## src/rtl/serial_loader.sv

```systemverilog
// Serial boot loader: receives an 8N1 program image on RxD, writes it into instruction
// memory and releases the CPU once the checksum matches. Optional: SERIAL_LOADER_TIMEOUT_EN.
module serial_loader #(
    parameter int CLKS_PER_BIT = 434,
    parameter int ADDR_W       = 10,
    parameter int TIMEOUT_CLKS = 50000000
) (
    input  logic              Clock,
    input  logic              Reset,
    input  logic              RxD,
    output logic [ADDR_W-1:0] imAddr,
    output logic [31:0]       imData,
    output logic              imWe,
    output logic              cpuHold,
    output logic              loadDone,
    output logic              loadError,
    output logic              busy
);

    localparam int               CNT_W     = $clog2(CLKS_PER_BIT);
    localparam logic [CNT_W-1:0] HALF_M1   = CNT_W'(CLKS_PER_BIT / 2 - 1);
    localparam logic [CNT_W-1:0] FULL_M1   = CNT_W'(CLKS_PER_BIT - 1);
    localparam logic [16:0]      MAX_WORDS = 17'(2 ** ADDR_W);
    localparam logic [7:0]       MAGIC     = 8'hA5;

    if (CLKS_PER_BIT < 4 || ADDR_W < 1 || ADDR_W > 16 || TIMEOUT_CLKS < 1) begin : g_bad_params
        $error("serial_loader: unsupported parameter values");
    end

    typedef enum logic [1:0] {
        RX_IDLE,
        RX_START,
        RX_DATA,
        RX_STOP
    } rx_state_t;

    typedef enum logic [2:0] {
        P_WAIT_MAGIC,
        P_CNT_LO,
        P_CNT_HI,
        P_DATA,
        P_CSUM,
        P_DONE
    } pr_state_t;

    logic rxd_meta_q, rxd_sync_q, rxd_prev_q;

    rx_state_t        rx_state_q, rx_state_d;
    logic [CNT_W-1:0] clk_cnt_q, clk_cnt_d;
    logic [2:0]       bit_idx_q, bit_idx_d;
    logic [7:0]       rx_shift_q, rx_shift_d;
    logic             byte_valid;
    logic             frame_err;

    pr_state_t         pr_state_q, pr_state_d;
    logic [15:0]       count_q, count_d;
    logic [1:0]        byte_idx_q, byte_idx_d;
    logic [ADDR_W-1:0] word_idx_q, word_idx_d;
    logic [31:0]       word_q, word_d;
    logic [7:0]        acc_q, acc_d;
    logic [ADDR_W-1:0] im_addr_q, im_addr_d;
    logic [31:0]       im_data_q, im_data_d;
    logic              im_we_q, im_we_d;
    logic              load_done_q, load_done_d;
    logic              load_error_q, load_error_d;
    logic              busy_q, busy_d;
    logic              fail;
    logic [16:0]       word_count;
    logic              word_last;
    logic              timeout_hit;

    // RxD is asynchronous; the extra prev flop only serves start-edge detection
    always_ff @(posedge Clock) begin
        if (Reset) begin
            rxd_meta_q <= 1'b1;
            rxd_sync_q <= 1'b1;
            rxd_prev_q <= 1'b1;
        end else begin
            rxd_meta_q <= RxD;
            rxd_sync_q <= rxd_meta_q;
            rxd_prev_q <= rxd_sync_q;
        end
    end

    always_ff @(posedge Clock) begin
        if (Reset) begin
            rx_state_q <= RX_IDLE;
            clk_cnt_q  <= '0;
            bit_idx_q  <= '0;
            rx_shift_q <= '0;
        end else begin
            rx_state_q <= rx_state_d;
            clk_cnt_q  <= clk_cnt_d;
            bit_idx_q  <= bit_idx_d;
            rx_shift_q <= rx_shift_d;
        end
    end

    always_comb begin
        rx_state_d = rx_state_q;
        clk_cnt_d  = clk_cnt_q + CNT_W'(1);
        bit_idx_d  = bit_idx_q;
        rx_shift_d = rx_shift_q;
        byte_valid = 1'b0;
        frame_err  = 1'b0;
        case (rx_state_q)
            RX_IDLE: begin
                clk_cnt_d = '0;
                if (rxd_prev_q && !rxd_sync_q) begin
                    rx_state_d = RX_START;
                    bit_idx_d  = '0;
                end
            end
            RX_START: begin
                // A line that is high again mid start bit was only a glitch
                if (clk_cnt_q == HALF_M1) begin
                    clk_cnt_d  = '0;
                    rx_state_d = rxd_sync_q ? RX_IDLE : RX_DATA;
                end
            end
            RX_DATA: begin
                if (clk_cnt_q == FULL_M1) begin
                    clk_cnt_d  = '0;
                    rx_shift_d = {rxd_sync_q, rx_shift_q[7:1]};
                    bit_idx_d  = bit_idx_q + 3'd1;
                    if (bit_idx_q == 3'd7) begin
                        rx_state_d = RX_STOP;
                    end
                end
            end
            RX_STOP: begin
                if (clk_cnt_q == FULL_M1) begin
                    clk_cnt_d  = '0;
                    rx_state_d = RX_IDLE;
                    byte_valid = rxd_sync_q;
                    frame_err  = !rxd_sync_q;
                end
            end
            default: rx_state_d = RX_IDLE;
        endcase
    end

`ifdef SERIAL_LOADER_TIMEOUT_EN
    localparam int TO_W = $clog2(TIMEOUT_CLKS + 1);

    logic [TO_W-1:0] idle_cnt_q, idle_cnt_d;

    always_ff @(posedge Clock) begin
        if (Reset) begin
            idle_cnt_q <= '0;
        end else begin
            idle_cnt_q <= idle_cnt_d;
        end
    end

    always_comb begin
        idle_cnt_d  = '0;
        timeout_hit = 1'b0;
        if (busy_q && !byte_valid) begin
            idle_cnt_d  = idle_cnt_q + TO_W'(1);
            timeout_hit = (idle_cnt_q == TO_W'(TIMEOUT_CLKS - 1));
        end
    end
`else
    assign timeout_hit = 1'b0;
`endif

    always_ff @(posedge Clock) begin
        if (Reset) begin
            pr_state_q   <= P_WAIT_MAGIC;
            count_q      <= '0;
            byte_idx_q   <= '0;
            word_idx_q   <= '0;
            word_q       <= '0;
            acc_q        <= '0;
            im_addr_q    <= '0;
            im_data_q    <= '0;
            im_we_q      <= 1'b0;
            load_done_q  <= 1'b0;
            load_error_q <= 1'b0;
            busy_q       <= 1'b0;
        end else begin
            pr_state_q   <= pr_state_d;
            count_q      <= count_d;
            byte_idx_q   <= byte_idx_d;
            word_idx_q   <= word_idx_d;
            word_q       <= word_d;
            acc_q        <= acc_d;
            im_addr_q    <= im_addr_d;
            im_data_q    <= im_data_d;
            im_we_q      <= im_we_d;
            load_done_q  <= load_done_d;
            load_error_q <= load_error_d;
            busy_q       <= busy_d;
        end
    end

    assign word_last = (16'(word_idx_q) == count_q - 16'd1);

    always_comb begin
        pr_state_d   = pr_state_q;
        count_d      = count_q;
        byte_idx_d   = byte_idx_q;
        word_idx_d   = word_idx_q;
        word_d       = word_q;
        acc_d        = acc_q;
        im_addr_d    = im_addr_q;
        im_data_d    = im_data_q;
        im_we_d      = 1'b0;
        load_done_d  = load_done_q;
        load_error_d = load_error_q;
        busy_d       = busy_q;
        fail         = 1'b0;
        word_count   = {1'b0, rx_shift_q, count_q[7:0]};
        case (pr_state_q)
            P_WAIT_MAGIC: begin
                if (byte_valid && rx_shift_q == MAGIC) begin
                    load_error_d = 1'b0;
                    busy_d       = 1'b1;
                    byte_idx_d   = '0;
                    word_idx_d   = '0;
                    acc_d        = '0;
                    pr_state_d   = P_CNT_LO;
                end
            end
            P_CNT_LO: begin
                if (byte_valid) begin
                    count_d[7:0] = rx_shift_q;
                    pr_state_d   = P_CNT_HI;
                end
            end
            P_CNT_HI: begin
                if (byte_valid) begin
                    count_d[15:8] = rx_shift_q;
                    if (word_count == 17'd0 || word_count > MAX_WORDS) begin
                        fail = 1'b1;
                    end else begin
                        pr_state_d = P_DATA;
                    end
                end
            end
            P_DATA: begin
                // Bytes enter from the top so the first one ends up in bits 7:0
                if (byte_valid) begin
                    word_d     = {rx_shift_q, word_q[31:8]};
                    acc_d      = acc_q ^ rx_shift_q;
                    byte_idx_d = byte_idx_q + 2'd1;
                    if (byte_idx_q == 2'd3) begin
                        im_we_d    = 1'b1;
                        im_addr_d  = word_idx_q;
                        im_data_d  = word_d;
                        word_idx_d = word_idx_q + ADDR_W'(1);
                        if (word_last) begin
                            pr_state_d = P_CSUM;
                        end
                    end
                end
            end
            P_CSUM: begin
                if (byte_valid) begin
                    if (rx_shift_q == acc_q) begin
                        load_done_d = 1'b1;
                        busy_d      = 1'b0;
                        pr_state_d  = P_DONE;
                    end else begin
                        fail = 1'b1;
                    end
                end
            end
            P_DONE: begin
                pr_state_d = P_DONE;
            end
            default: pr_state_d = P_WAIT_MAGIC;
        endcase
        if (frame_err && pr_state_q != P_WAIT_MAGIC && pr_state_q != P_DONE) begin
            fail = 1'b1;
        end
        if (timeout_hit) begin
            fail = 1'b1;
        end
        // Already written words are left in memory; only the attempt is abandoned
        if (fail) begin
            load_error_d = 1'b1;
            busy_d       = 1'b0;
            pr_state_d   = P_WAIT_MAGIC;
        end
    end

    assign imAddr    = im_addr_q;
    assign imData    = im_data_q;
    assign imWe      = im_we_q;
    assign cpuHold   = !load_done_q;
    assign loadDone  = load_done_q;
    assign loadError = load_error_q;
    assign busy      = busy_q;

endmodule

```

## config.mk

```make
export PLATFORM = ihp-sg13g2
export DESIGN_NAME = serial_loader
export DESIGN_NICKNAME = d
export VERILOG_FILES = /design/src/rtl/serial_loader.sv
export SDC_FILE = /design/constraint.sdc
export NUM_CORES = 1
export LEC_CHECK = 0
export ABC_CLOCK_PERIOD_IN_PS = 1400
export BUFFER_PORTS_ARGS = -buffer_cell sg13g2_buf_2
export CAP_MARGIN = 20
export CORE_MARGIN = 25
export CORE_UTILIZATION = 54
export DETAILED_ROUTE_END_ITERATION = 16
export PLACE_DENSITY = 0.77
export SLEW_MARGIN = 20
export SYNTH_ARGS = -nofsm -noshare
export SYNTH_HDL_FRONTEND = slang
export SYNTH_SLANG_ARGS = --single-unit
export TNS_END_PERCENT = 20
```

## constraint.sdc

```tcl
create_clock -name Clock -period 1.4 [get_ports Clock]
set_input_delay 0.07 -clock Clock [delete_from_list [all_inputs] [get_ports Clock]]
set_output_delay 0.07 -clock Clock [all_outputs]
set_load 0.05 [all_outputs]
```

After elaboration in Yosys (flattened, before gate mapping)
Cells that the tools add are included.

word-level totals
  memory bits (writable) = 0
  bits in latches = 0
  memories kept = 0
  input bits = 3
  word-level logic and storage cells = 142
  bits in read-only memories = 0
  output and inout bits = 47
  flip-flop bits (word level) = 142

cells by class
  $lt $le $gt $ge = 1
  multiplexer cells = 51
  $mul = 0
  shift-type cells = 0
  equal/unequal tests = 30
  divide/modulo/power cells = 0
  $add $sub $neg = 5
  bitwise gates (word level) = 3
  reduce and logical (&&, ||, !) cells = 32

operator list
  operator                                                         count
  2-to-1 mux 3 bit                                                 11
  2-to-1 mux 10 bit                                                3
  != test 2 bit, second input constant                             14
  one-hot mux 9 bit (3 select lines)                               1
  one-hot mux 10 bit (2 select lines)                              1
  2-to-1 mux 9 bit                                                 2
  one-hot mux 3 bit (6 select lines)                               1
  equality test 10 x 16 -> 1 bit                                   1
  greater-than comparator 16 x 11 -> 1 bit, second input constant  1
  zero test 16 bit                                                 1
  2-to-1 mux 1 bit                                                 16
  2-to-1 mux 2 bit                                                 8
  2-to-1 mux 8 bit                                                 2
  one-hot mux 8 bit (2 select lines)                               1
  subtractor 16 x 1 -> 16 bit, second input constant               1
  AND reduction 3 bit                                              4
  adder 10 x 1 -> 10 bit, second input constant                    1
  AND reduction 2 bit                                              5
  nonzero test 2 bit                                               5
  adder 9 x 1 -> 9 bit, second input constant                      1
  equality test 3 bit, second input constant                       3
  equality test 9 x 8 -> 1 bit, second input constant              1
  equality test 9 bit, second input constant                       1
  AND reduction 9 bit                                              1
  25 further kinds                                                 36

Depth between registers and ports, before layout
Gate-level depths: netlist of run 1.

  word-level depth = 8
  gate-level depth with buffers = 11
  gate-level depth less buffers = 6

Worst setup path after synthesis of run 1
Ideal clock, no wire load.

  path type = register to register
  from = register count_q[3]
  to = register pr_state_q[0]
  clock period less this slack = 1.377 ns
  buffers on the path = 1
  data arrival time = 1.239 ns
  data required time = 1.262 ns
  setup time = 0.138 ns
  stages on the path, launching flop included = 8
  setup slack = 0.023 ns
  path through = dfrbpq_1 > buf_8 > or4_1 > or4_1 > mux2_1 > a221oi_1 > nand4_1 > a221oi_1

between the ends
  word-level cells in the longest chain between the ends = 7
  elaborated cells between the ends (all ways) = 13
  classes of those cells = 1 x add/sub; 1 x order compare; 3 x eq/ne; 4 x mux; 4 x reduce/logical

RTL lines
  what                                                                 RTL line  text
  start, declared                                                      56        logic [15:0] count_q, count_d;
  start signal, assigned                                               184       count_q <= count_d;
  branches (longest 7 deep; another with subtractor 16 x 1 -> 16 bit)  n/a
  end signal, assigned                                                 183       pr_state_q <= pr_state_d;
  end, declared                                                        55        pr_state_t pr_state_q, pr_state_d;

Several ways; the timed one is not identified.
A chain may end at the register's enable or synchronous reset.

Worst setup path after layout of run 1
  from = register count_q[2]
  to = register pr_state_q[0]

The elaborated chain is that of the path after synthesis.

==> results of run 1 <==
metrics by stage:
stage                util  instance area [um^2]  std cells
floorplan               -                 13400        907
global placement    0.633                 14100       1001
detailed placement  0.633                 14100       1001
CTS                 0.705                 15700       1061
global route        0.716                 16000       1069
finish              0.716                 16000       1069
repair_timing:
action                                  4_1_cts  5_1_grt
resized for setup                             6       30
endpoints found under the setup margin       41      102
hold buffers                                  2        0
setup buffers                                 3        9
pin swaps                                     2       15
hold endpoints to repair                      3        0
logic make-up (layout without fill, tap and decap cells):
kind of cell    Yosys count  count (layout)  share of synthesized area
simple gates            366             366                      0.249
compound gates          156             156                      0.118
flops                   134             134                      0.529
buf+inv                  83             245                     0.0614
xor+xnor                 28              28                     0.0327
mux                       6               6                    0.00877
other cells               1             134                   0.000584
registers in the layout, summed over array words and instances (netlist names):
register / count
word_idx_q: 10
count_q: 16
imWe: 1
word_q: 24
imAddr: 10
loadError: 1
loadDone: 1
rxd_sync_q: 1
rx_state_q: 2
pr_state_q: 3
imData: 32
clk_cnt_q: 9
acc_q: 8
bit_idx_q: 3
busy: 1
byte_idx_q: 2
rxd_meta_q: 1
rxd_prev_q: 1
rx_shift_q: 8
area by class of cell:
type | count | area, um^2 | share of cell area
clock buffers | 49 | 1500 | 0.0943
clock inverters | 6 | 32.7 | 0.00205
inverters | 15 | 81.6 | 0.00512
multi-input cells | 556 | 5190 | 0.325
flip-flops and latches | 134 | 6570 | 0.412
tie cells | 134 | 973 | 0.0610
repair buffers | 175 | 1610 | 0.101
placed cells by master (no fill, tap or decap), types with 4 or more instances in the layout:
master / n
nand2_1: 200
tiehi: 134
dfrbpq_1: 133
a21oi_1: 116
buf_1: 91
buf_2: 64
nor2_1: 43
buf_8: 41
inv_1: 21
o21ai_1: 21
buf_16: 16
nand3_1: 14
xnor2_1: 14
xor2_1: 14
nor2b_1: 13
nand3b_1: 13
nand2b_1: 10
buf_4: 10
nand4_1: 9
or4_1: 9
nor4_1: 9
a21o_1: 8
nor4_2: 7
and2_1: 7
or2_1: 7
mux2_1: 6
nand2_2: 5
nor3_2: 5
a21oi_2: 5
nor2_2: 4
power by group through the flow:
stage / Clock (mW) / Sequential (mW) / Combinational (mW)
4_1_cts: 4.85 / 5.19 / 0.102
3_5_place_dp: 0 / 5.23 / 0.0980
5_1_grt: 5.04 / 5.18 / 0.127
2_1_floorplan: 0 / 5.23 / 0.0754
3_3_place_gp: 0 / 5.23 / 0.0976
6_report: 4.81 / 5.19 / 0.111
synthesized netlist by cell type (all sizes together) (2+ instances only):
master and count:
mux2 6, nor2b 14, nor3 8, nand3b 13
a221oi 3, xor2 14, and4 3, and2 7
nor2 47, nand2b 10, a21oi 121, dfrbpq 134
nand4 9, a22oi 3, nand2 205, or3 2
or2 8, buf 68, inv 15, o21ai 21
nor4 16, or4 9, xnor2 14, a21o 8
nand3 14
worst paths after layout:
| kind | start | end | slack [ps] |
|---|---|---|---|
| worst max-delay path | count_q[2]$_SDFFE_PP0P_ | pr_state_q[0]$_SDFFE_PP0P_ | -70 |
| worst min-delay path | Reset | count_q[8]$_SDFFE_PP0P_ | 10 |
| worst max register to register | count_q[2]$_SDFFE_PP0P_ | pr_state_q[0]$_SDFFE_PP0P_ | -70 |
| worst min register to register | rxd_meta_q$_SDFF_PP1_ | rxd_sync_q$_SDFF_PP1_ | 280 |
worst max-delay path: stages, from the launching register on:
cell	delay (ps)
dfrbpq_1	180
or4_1	230
or4_1	210
mux2_1	150
a221oi_1	220
nand4_1	200
a221oi_1	120
routing by layer:
metal	up-vias	wire, um	share of wire
Metal5	-	88	0.0036
Metal1	3148	-	-
Metal4	6	779	0.032
Metal3	147	10100	0.42
Metal2	2687	13200	0.55
==> flow_summary.ini, run 1 <==
[synth]
synth_top_area_frac = 0.529
ys_top_cells_by_area = dfrbpq_1, nand2_1, a21oi_1
postSynthAreaPerCell_um2 = 16.0
seq_area_frac_synth = 0.529
synth_area_leader_cell = dfrbpq_1
syn-instance-count = 774
yosys_most_used_dff = dfrbpq_1
synth_cell_type_count = 36
synth_seq_cells = 134
ys_warn_count = 1
synth_area_um2 = 12400

[route]
routed_wl_mm = 24.2
drc = 0
route.antenna.remaining_nets = 0
first_pass_iters = 4
vias = 5988
drtIter0Drc = 327
wire_per_inst_um = 22.6
viasPerCell = 5.60

[setup_path]
cp_data_arrival_time_ps = 1690
critPathKind = flip-flop to flip-flop
r2r_cells = 6
worstSetupEndpointType = flip-flop
path_max_fanout = 2
cp_data_required_time_ps = 1620
startpoint_type = flip-flop

[timing]
totalNegativeSetupSlack_ps = -181
max-slew-margin-rel = 0.898
finClkSkew_ps = 12.1
fmax_mhz = 681
worst_pin_slew_ps = 256
hold_ws_ps = 12.4
fin_ws_ps = -67.9
fin_crit_sh = 1.05
rsz0062_at_grt = yes
drv_fanout = 1
hold_viol = 0
slew_violations = 0
period_needed_ps = 1470
setup_viol = 5

[die]
design.core.area_um2 = 22300
dieArea_um2 = 40700
taps = 0
initial_core_util = 0.557
rows = 39
fp.dieH_um = 202
io_pins = 50
die_width_um = 202

[cells_and_area]
drive_above_1_share = 0.150
nNetsFinal = 1068
fill_cells = 1028
antenna_cells = 0
area.growth.synth_to_final_pct = 28.5

[global_route]
use_metal3 = 0.121
antenna_found_initial = 0
grt_pass1_wl_mm = 37.7
grt_use_total = 0.0779
first_global_vias = 6050
use_metal4 = 0.000637
grt.overflow.total = 0
grt_busiest_layer = Metal2
grt_max_degree = 17
grtUsagemetal2 = 0.196

[power]
p_sw_mw = 1.51
ir_drop_uv = 10900
p_per_area_nw_per_um2 = 633
p_int_mw = 8.60
p_clk_frac = 0.476
p_comb_frac = 0.011
p_sw_frac = 0.149
pwr-share-seq = 0.513
finalPower_mw = 10.1
p_leak_nw = 495

[flow_run]
max_cap_violations = 0

[min_path]
min_path_type = primary input to flip-flop
hold_depth = 3

[placement]
preCtsSetupSlack_ps = -63.2
routabilityCongestion = 0.478
port_buffers = 49
hpwl_mm = 17.4

[outcome]
violations = max-fanout violations, negative setup slack
run_status = complete, but fails checks

[clock_tree]
htreeDepth = 5
path_clk_slew_ps = 30
cts.sinks = 134
cts_buffers = 49
cts-root-buf = buf_8
cts_tree = done
clk_path_buf_depth = 3
clock_latency_ps = 370
Power figures use the tool's default switching activity.
==> run 2, diff against run 1 <==
--- a/config.mk
+++ b/config.mk
@@ -6,11 +6,12 @@
 export NUM_CORES = 1
 export LEC_CHECK = 0
 export ABC_CLOCK_PERIOD_IN_PS = 1400
-export BUFFER_PORTS_ARGS = -buffer_cell sg13g2_buf_2
 export CAP_MARGIN = 20
 export CORE_MARGIN = 25
-export CORE_UTILIZATION = 54
+export CORE_UTILIZATION = 56
+export CTS_CLUSTER_SIZE = 4
 export DETAILED_ROUTE_END_ITERATION = 16
+export DONT_BUFFER_PORTS = 1
 export PLACE_DENSITY = 0.77
 export SLEW_MARGIN = 20
 export SYNTH_ARGS = -nofsm -noshare
==> run 2 against run 1 <==
The run still ends with max-fanout violations, negative setup slack unresolved. Sequential power about the same. Power about the same. Sequential share of layout area decreased by 0.064 points. Cell area increased by 0.24%. Routed wire length increased by 2.1%. Critical path type unchanged. Critical endpoint is now count_q[2]$_SDFFE_PP0P_.
==> flow_summary.ini, run 2 (synthesized netlist as in run 1, its figures left out) <==
[outcome]
run_status = complete, but fails checks
violations = max-fanout violations, negative setup slack

[clock_tree]
htreeDepth = 5
path_clk_slew_ps = 30
cts_buffers = 49
cts.sinks = 134
clock_latency_ps = 370
cts-root-buf = buf_8
cts_tree = done
clk_path_buf_depth = 3

[power]
ir_drop_uv = 51000
p_per_area_nw_per_um2 = 632
p_leak_nw = 482

[cells_and_area]
largest_register_ffs = 32
multi_input_area_um2 = 5240
area.growth.synth_to_final_pct = 28.8
fin_cells = 1020
final_cell_mix = nand2_1, tiehi, dfrbpq_1
final_area_um2 = 16000
drive_above_1_share = 0.133
fill_cells = 949
layout_commonest_cell = nand2_1
antenna_cells = 0
seq_area_um2 = 6570
nNetsFinal = 1019

[die]
die_width_um = 199
taps = 0
design.core.area_um2 = 21900
dieArea_um2 = 39600
rows = 39
fp.dieH_um = 199
initial_core_util = 0.568
io_pins = 50

[timing]
slew_violations = 0
rsz0062_at_grt = yes
fmax_mhz = 706
drv_fanout = 3
max-slew-margin-rel = 0.885
period_needed_ps = 1420
finClkSkew_ps = 10.2
hold_viol = 0
fin_ws_ps = -17.0
fin_crit_sh = 1.01
setup_viol = 3
worst_pin_slew_ps = 290

[route]
first_pass_iters = 4
drtIter0Drc = 415
wire_per_inst_um = 24.2
routed_wl_mm = 24.7
route.antenna.remaining_nets = 0
drc = 0
vias = 5935
viasPerCell = 5.82

[global_route]
first_global_vias = 5876
grt_max_degree = 115
grt_pass1_wl_mm = 38.2
grt.overflow.total = 0
antenna_found_initial = 0
grt_use_total = 0.0829

[setup_path]
path_max_fanout = 8
worstSetupEndpointType = flip-flop
cp_data_arrival_time_ps = 1650
cp_data_required_time_ps = 1640
r2r_cells = 9
critPathKind = flip-flop to flip-flop
startpoint_type = flip-flop

[placement]
preCtsSetupSlack_ps = -43.3
post-place-cells = 945
placed_area_um2 = 13900
routabilityCongestion = 0.495
hpwl_mm = 17.6
port_buffers = 0

[min_path]
min_path_type = primary input to flip-flop
hold_depth = 2

[flow_run]
max_cap_violations = 0
run 2: area by class of cell:
class                   instances  area share
multi-input cells             556       0.327
repair buffers                126      0.0997
clock inverters                 6     0.00204
tie cells                     134      0.0608
inverters                      15     0.00510
clock buffers                  49      0.0940
flip-flops and latches        134       0.411
run 2: timing repair:
item	4_1_cts	5_1_grt
setup buffers	5	6
hold buffers	4	6
pin swaps	6	25
endpoints found under the hold margin	114	112
endpoints found under the setup margin	37	101
gates resized for setup	6	40
run 2: power breakdown:
group	switching, mW	internal, mW
Combinational	0.0900	0.0327
Sequential	0.00112	5.19
Clock	1.41	3.40
run 2: path summary, 6_finish.rpt:
check	from	to	slack (ps)
max	clk_cnt_q[8]$_SDFF_PP0_	count_q[2]$_SDFFE_PP0P_	-20
min	Reset	rxd_sync_q$_SDFF_PP1_	170
max reg2reg	clk_cnt_q[8]$_SDFF_PP0_	count_q[2]$_SDFFE_PP0P_	-20
min reg2reg	word_q[10]$_SDFFE_PP0P_	word_q[10]$_SDFFE_PP0P_	290
run 2: critical path, cell delays in order (launching register included):
cell and delay (ps):
dfrbpq_1 180, nor2b_2 100, nand4_1 170, buf_2 150, or2_1 160, buf_8 110, nor4_2 120, buf_8 130
nand2_1 70, a21oi_1 110
run 2: stage by stage:
step | total power, mW | hold slack, ps | setup TNS (ps) | utilization
2_1_floorplan | 5.30 | 175 | 0 | -
3_3_place_gp | 5.28 | 178 | -59.4 | 0.634
3_5_place_dp | 5.28 | 179 | -179 | 0.634
4_1_cts | 10.1 | -189 | -33.9 | 0.711
5_1_grt | 10.3 | 165 | -2700 | 0.731
6_report | 10.1 | 166 | -36.1 | 0.731
run 2: layer usage:
metal   GRT usage  wire, um
Metal4    0.00225      1010
Metal2      0.223     13700
Metal5          0         0
Metal3      0.118      9950
==> run 3, diff against run 2 <==
--- a/config.mk
+++ b/config.mk
@@ -12,7 +12,7 @@
 export CTS_CLUSTER_SIZE = 4
 export DETAILED_ROUTE_END_ITERATION = 16
 export DONT_BUFFER_PORTS = 1
-export PLACE_DENSITY = 0.77
+export PLACE_DENSITY = 0.82
 export SLEW_MARGIN = 20
 export SYNTH_ARGS = -nofsm -noshare
 export SYNTH_HDL_FRONTEND = slang
==> constraint.sdc (replaced) <==
create_clock -name Clock -period 1.4 [get_ports Clock]
set_input_delay 0.07 -clock Clock [delete_from_list [all_inputs] [get_ports Clock]]
set_output_delay 0.07 -clock Clock [all_outputs]
set_load 0.01 [all_outputs]
==> run 3 against run 2 <==
The run still ends with max-fanout violations, negative setup slack unresolved. Via count down 1.4%. Sequential cell count stayed put. Non-clock buffer count fell by 4. Clock skew increased by 11 ps. Final cell count down 0.39%. Critical path type unchanged. Largest cell class unchanged.
==> flow_summary.ini, run 3 (synthesized netlist as in run 1, its figures left out) <==
[route]
routed_wl_mm = 24.3
route.metal4.wl_mm = 1.16
vias = 5853
drtIter0Drc = 390
viasPerCell = 5.76
wl_metal2_mm = 12.9
wire_per_inst_um = 23.9
drc = 0
route.antenna.remaining_nets = 0
metal3WireLength_mm = 10.2
first_pass_iters = 6

[outcome]
violations = max-fanout violations, negative setup slack
run_status = complete, but fails checks

[timing]
setup_viol = 5
fin_crit_sh = 1.06
max-slew-margin-rel = 0.783
rsz0062_at_grt = yes
worst_pin_slew_ps = 544
drv_fanout = 3
fmax_mhz = 677
slew_violations = 0
hold_viol = 0
period_needed_ps = 1480
finClkSkew_ps = 21.2
fin_ws_ps = -77.8

[die]
dieArea_um2 = 39600
taps = 0
fp.dieH_um = 199
io_pins = 50
initial_core_util = 0.568
design.core.area_um2 = 21900
rows = 39
die_width_um = 199

[power]
p_sw_mw = 1.50
p_per_area_nw_per_um2 = 646
finalPower_mw = 10.1
p_int_mw = 8.61
p_leak_nw = 493
pwr-share-seq = 0.513
ir_drop_uv = 12300
p_comb_frac = 0.012
p_clk_frac = 0.475
p_sw_frac = 0.148

[global_route]
grt_use_total = 0.0810
grtUsagemetal2 = 0.213
grt.overflow.total = 0
use_metal3 = 0.122
first_global_vias = 5793
antenna_found_initial = 0
grt_pass1_wl_mm = 37.6
grt_max_degree = 115
use_metal4 = 0
grt_busiest_layer = Metal2

[placement]
routabilityCongestion = 0.492
post-place-cells = 940
port_buffers = 0
placed_area_um2 = 13600
hpwl_mm = 16.3

[setup_path]
worstSetupEndpointType = flip-flop
r2r-end = busy$_SDFFE_PP0P_
cp-endpoint = busy$_SDFFE_PP0P_
ff2ff_setup_slack_ps = -80
critPathKind = flip-flop to flip-flop
r2r_start = count_q[7]$_SDFFE_PP0P_
startpoint_type = flip-flop
path_max_fanout = 4
cp_data_arrival_time_ps = 1710
r2r_cells = 7
crit_path_start = count_q[7]$_SDFFE_PP0P_
cp_data_required_time_ps = 1630

[clock_tree]
clk_path_buf_depth = 3
cts.sinks = 134
htreeDepth = 5
path_clk_slew_ps = 30
cts-root-buf = buf_8
cts_tree = done
clock_latency_ps = 370
cts_buffers = 49

[min_path]
min_path_type = primary input to flip-flop
hold_depth = 3

[flow_run]
max_cap_violations = 0

[cells_and_area]
antenna_cells = 0
final_area_um2 = 15600
multi_input_area_um2 = 5190
fill_cells = 967
fin_cells = 1016
area.growth.synth_to_final_pct = 25.9
largest_register_ffs = 32
nNetsFinal = 1015
seq_area_um2 = 6570
layout_commonest_cell = nand2_1
drive_above_1_share = 0.109
final_cell_mix = nand2_1, tiehi, dfrbpq_1
## run 3: changes by cell type in the layout (fill, tap and decap cells not counted), moves of 5 or more
| cell | before | now |
|---|---|---|
| buf_2 | 20 | 12 |
| buf_4 | 5 | 12 |
| buf_1 | 70 | 79 |
| buf_8 | 50 | 42 |
| nand2_2 | 9 | 4 |
| buf_16 | 23 | 18 |
| nand2_1 | 196 | 201 |
## run 3: power groups by stage
stage	sequential [mW]	combinational (mW)	clock, mW
final	5.19	0.117	4.80
after global routing	5.18	0.131	5.06
after CTS	5.18	0.0603	4.85
after detailed placement	5.23	0.0549	0
after global placement	5.23	0.0546	0
after floorplan	5.23	0.0754	0
## run 3: layout make-up
cell class,count,share of cell area
clock buffers,49,0.0962
inverters,15,0.00522
tie cells,134,0.0622
clock inverters,6,0.00209
flip-flops and latches,134,0.420
multi-input cells,556,0.332
repair buffers,122,0.0825
## run 3: worst max-delay path: stages (launching register included)
cell and delay [ps]:
dfrbpq_2 180, or4_1 230, or4_1 220, mux2_1 150, a221oi_1 260, buf_1 140
nand2_1 80, a21oi_1 80
## run 3: metrics by stage
| step | setup WS [ps] | hold WS [ps] | util | TNS (ps) |
|---|---|---|---|---|
| detailed placement | -112 | 179 | 0.620 | -2250 |
| finish | -77.8 | 47.1 | 0.715 | -242 |
| global placement | -38.5 | 177 | 0.620 | -232 |
| floorplan | 22.7 | 175 | - | 0 |
| CTS | -27.5 | -210 | 0.695 | -202 |
| global route | -127 | 44.6 | 0.715 | -2300 |
## run 3: how the worst min path moves through the flow
stage / start / endpoint
2_1_floorplan: RxD / rxd_meta_q$_SDFF_PP1_
3_3_place_gp: RxD / rxd_meta_q$_SDFF_PP1_
3_5_place_dp: RxD / rxd_meta_q$_SDFF_PP1_
4_1_cts: Reset / imAddr[2]$_SDFFE_PP0P_
5_1_grt: Reset / word_idx_q[4]$_SDFFE_PP0P_
6_report: Reset / word_idx_q[4]$_SDFFE_PP0P_
## run 3: layer usage
layer | up-vias | share of wire
Metal1 | 3034 | -
Metal2 | 2630 | 0.53
Metal3 | 185 | 0.42
Metal4 | 4 | 0.048
Metal5 | - | 0.0024
## run 3: repair_timing
action	in CTS	in global routing
setup endpoints to repair	76	116
endpoints found under the hold margin	111	108
setup buffers	1	10
gates resized for setup	5	39
pin swaps	2	27
hold buffers	4	6
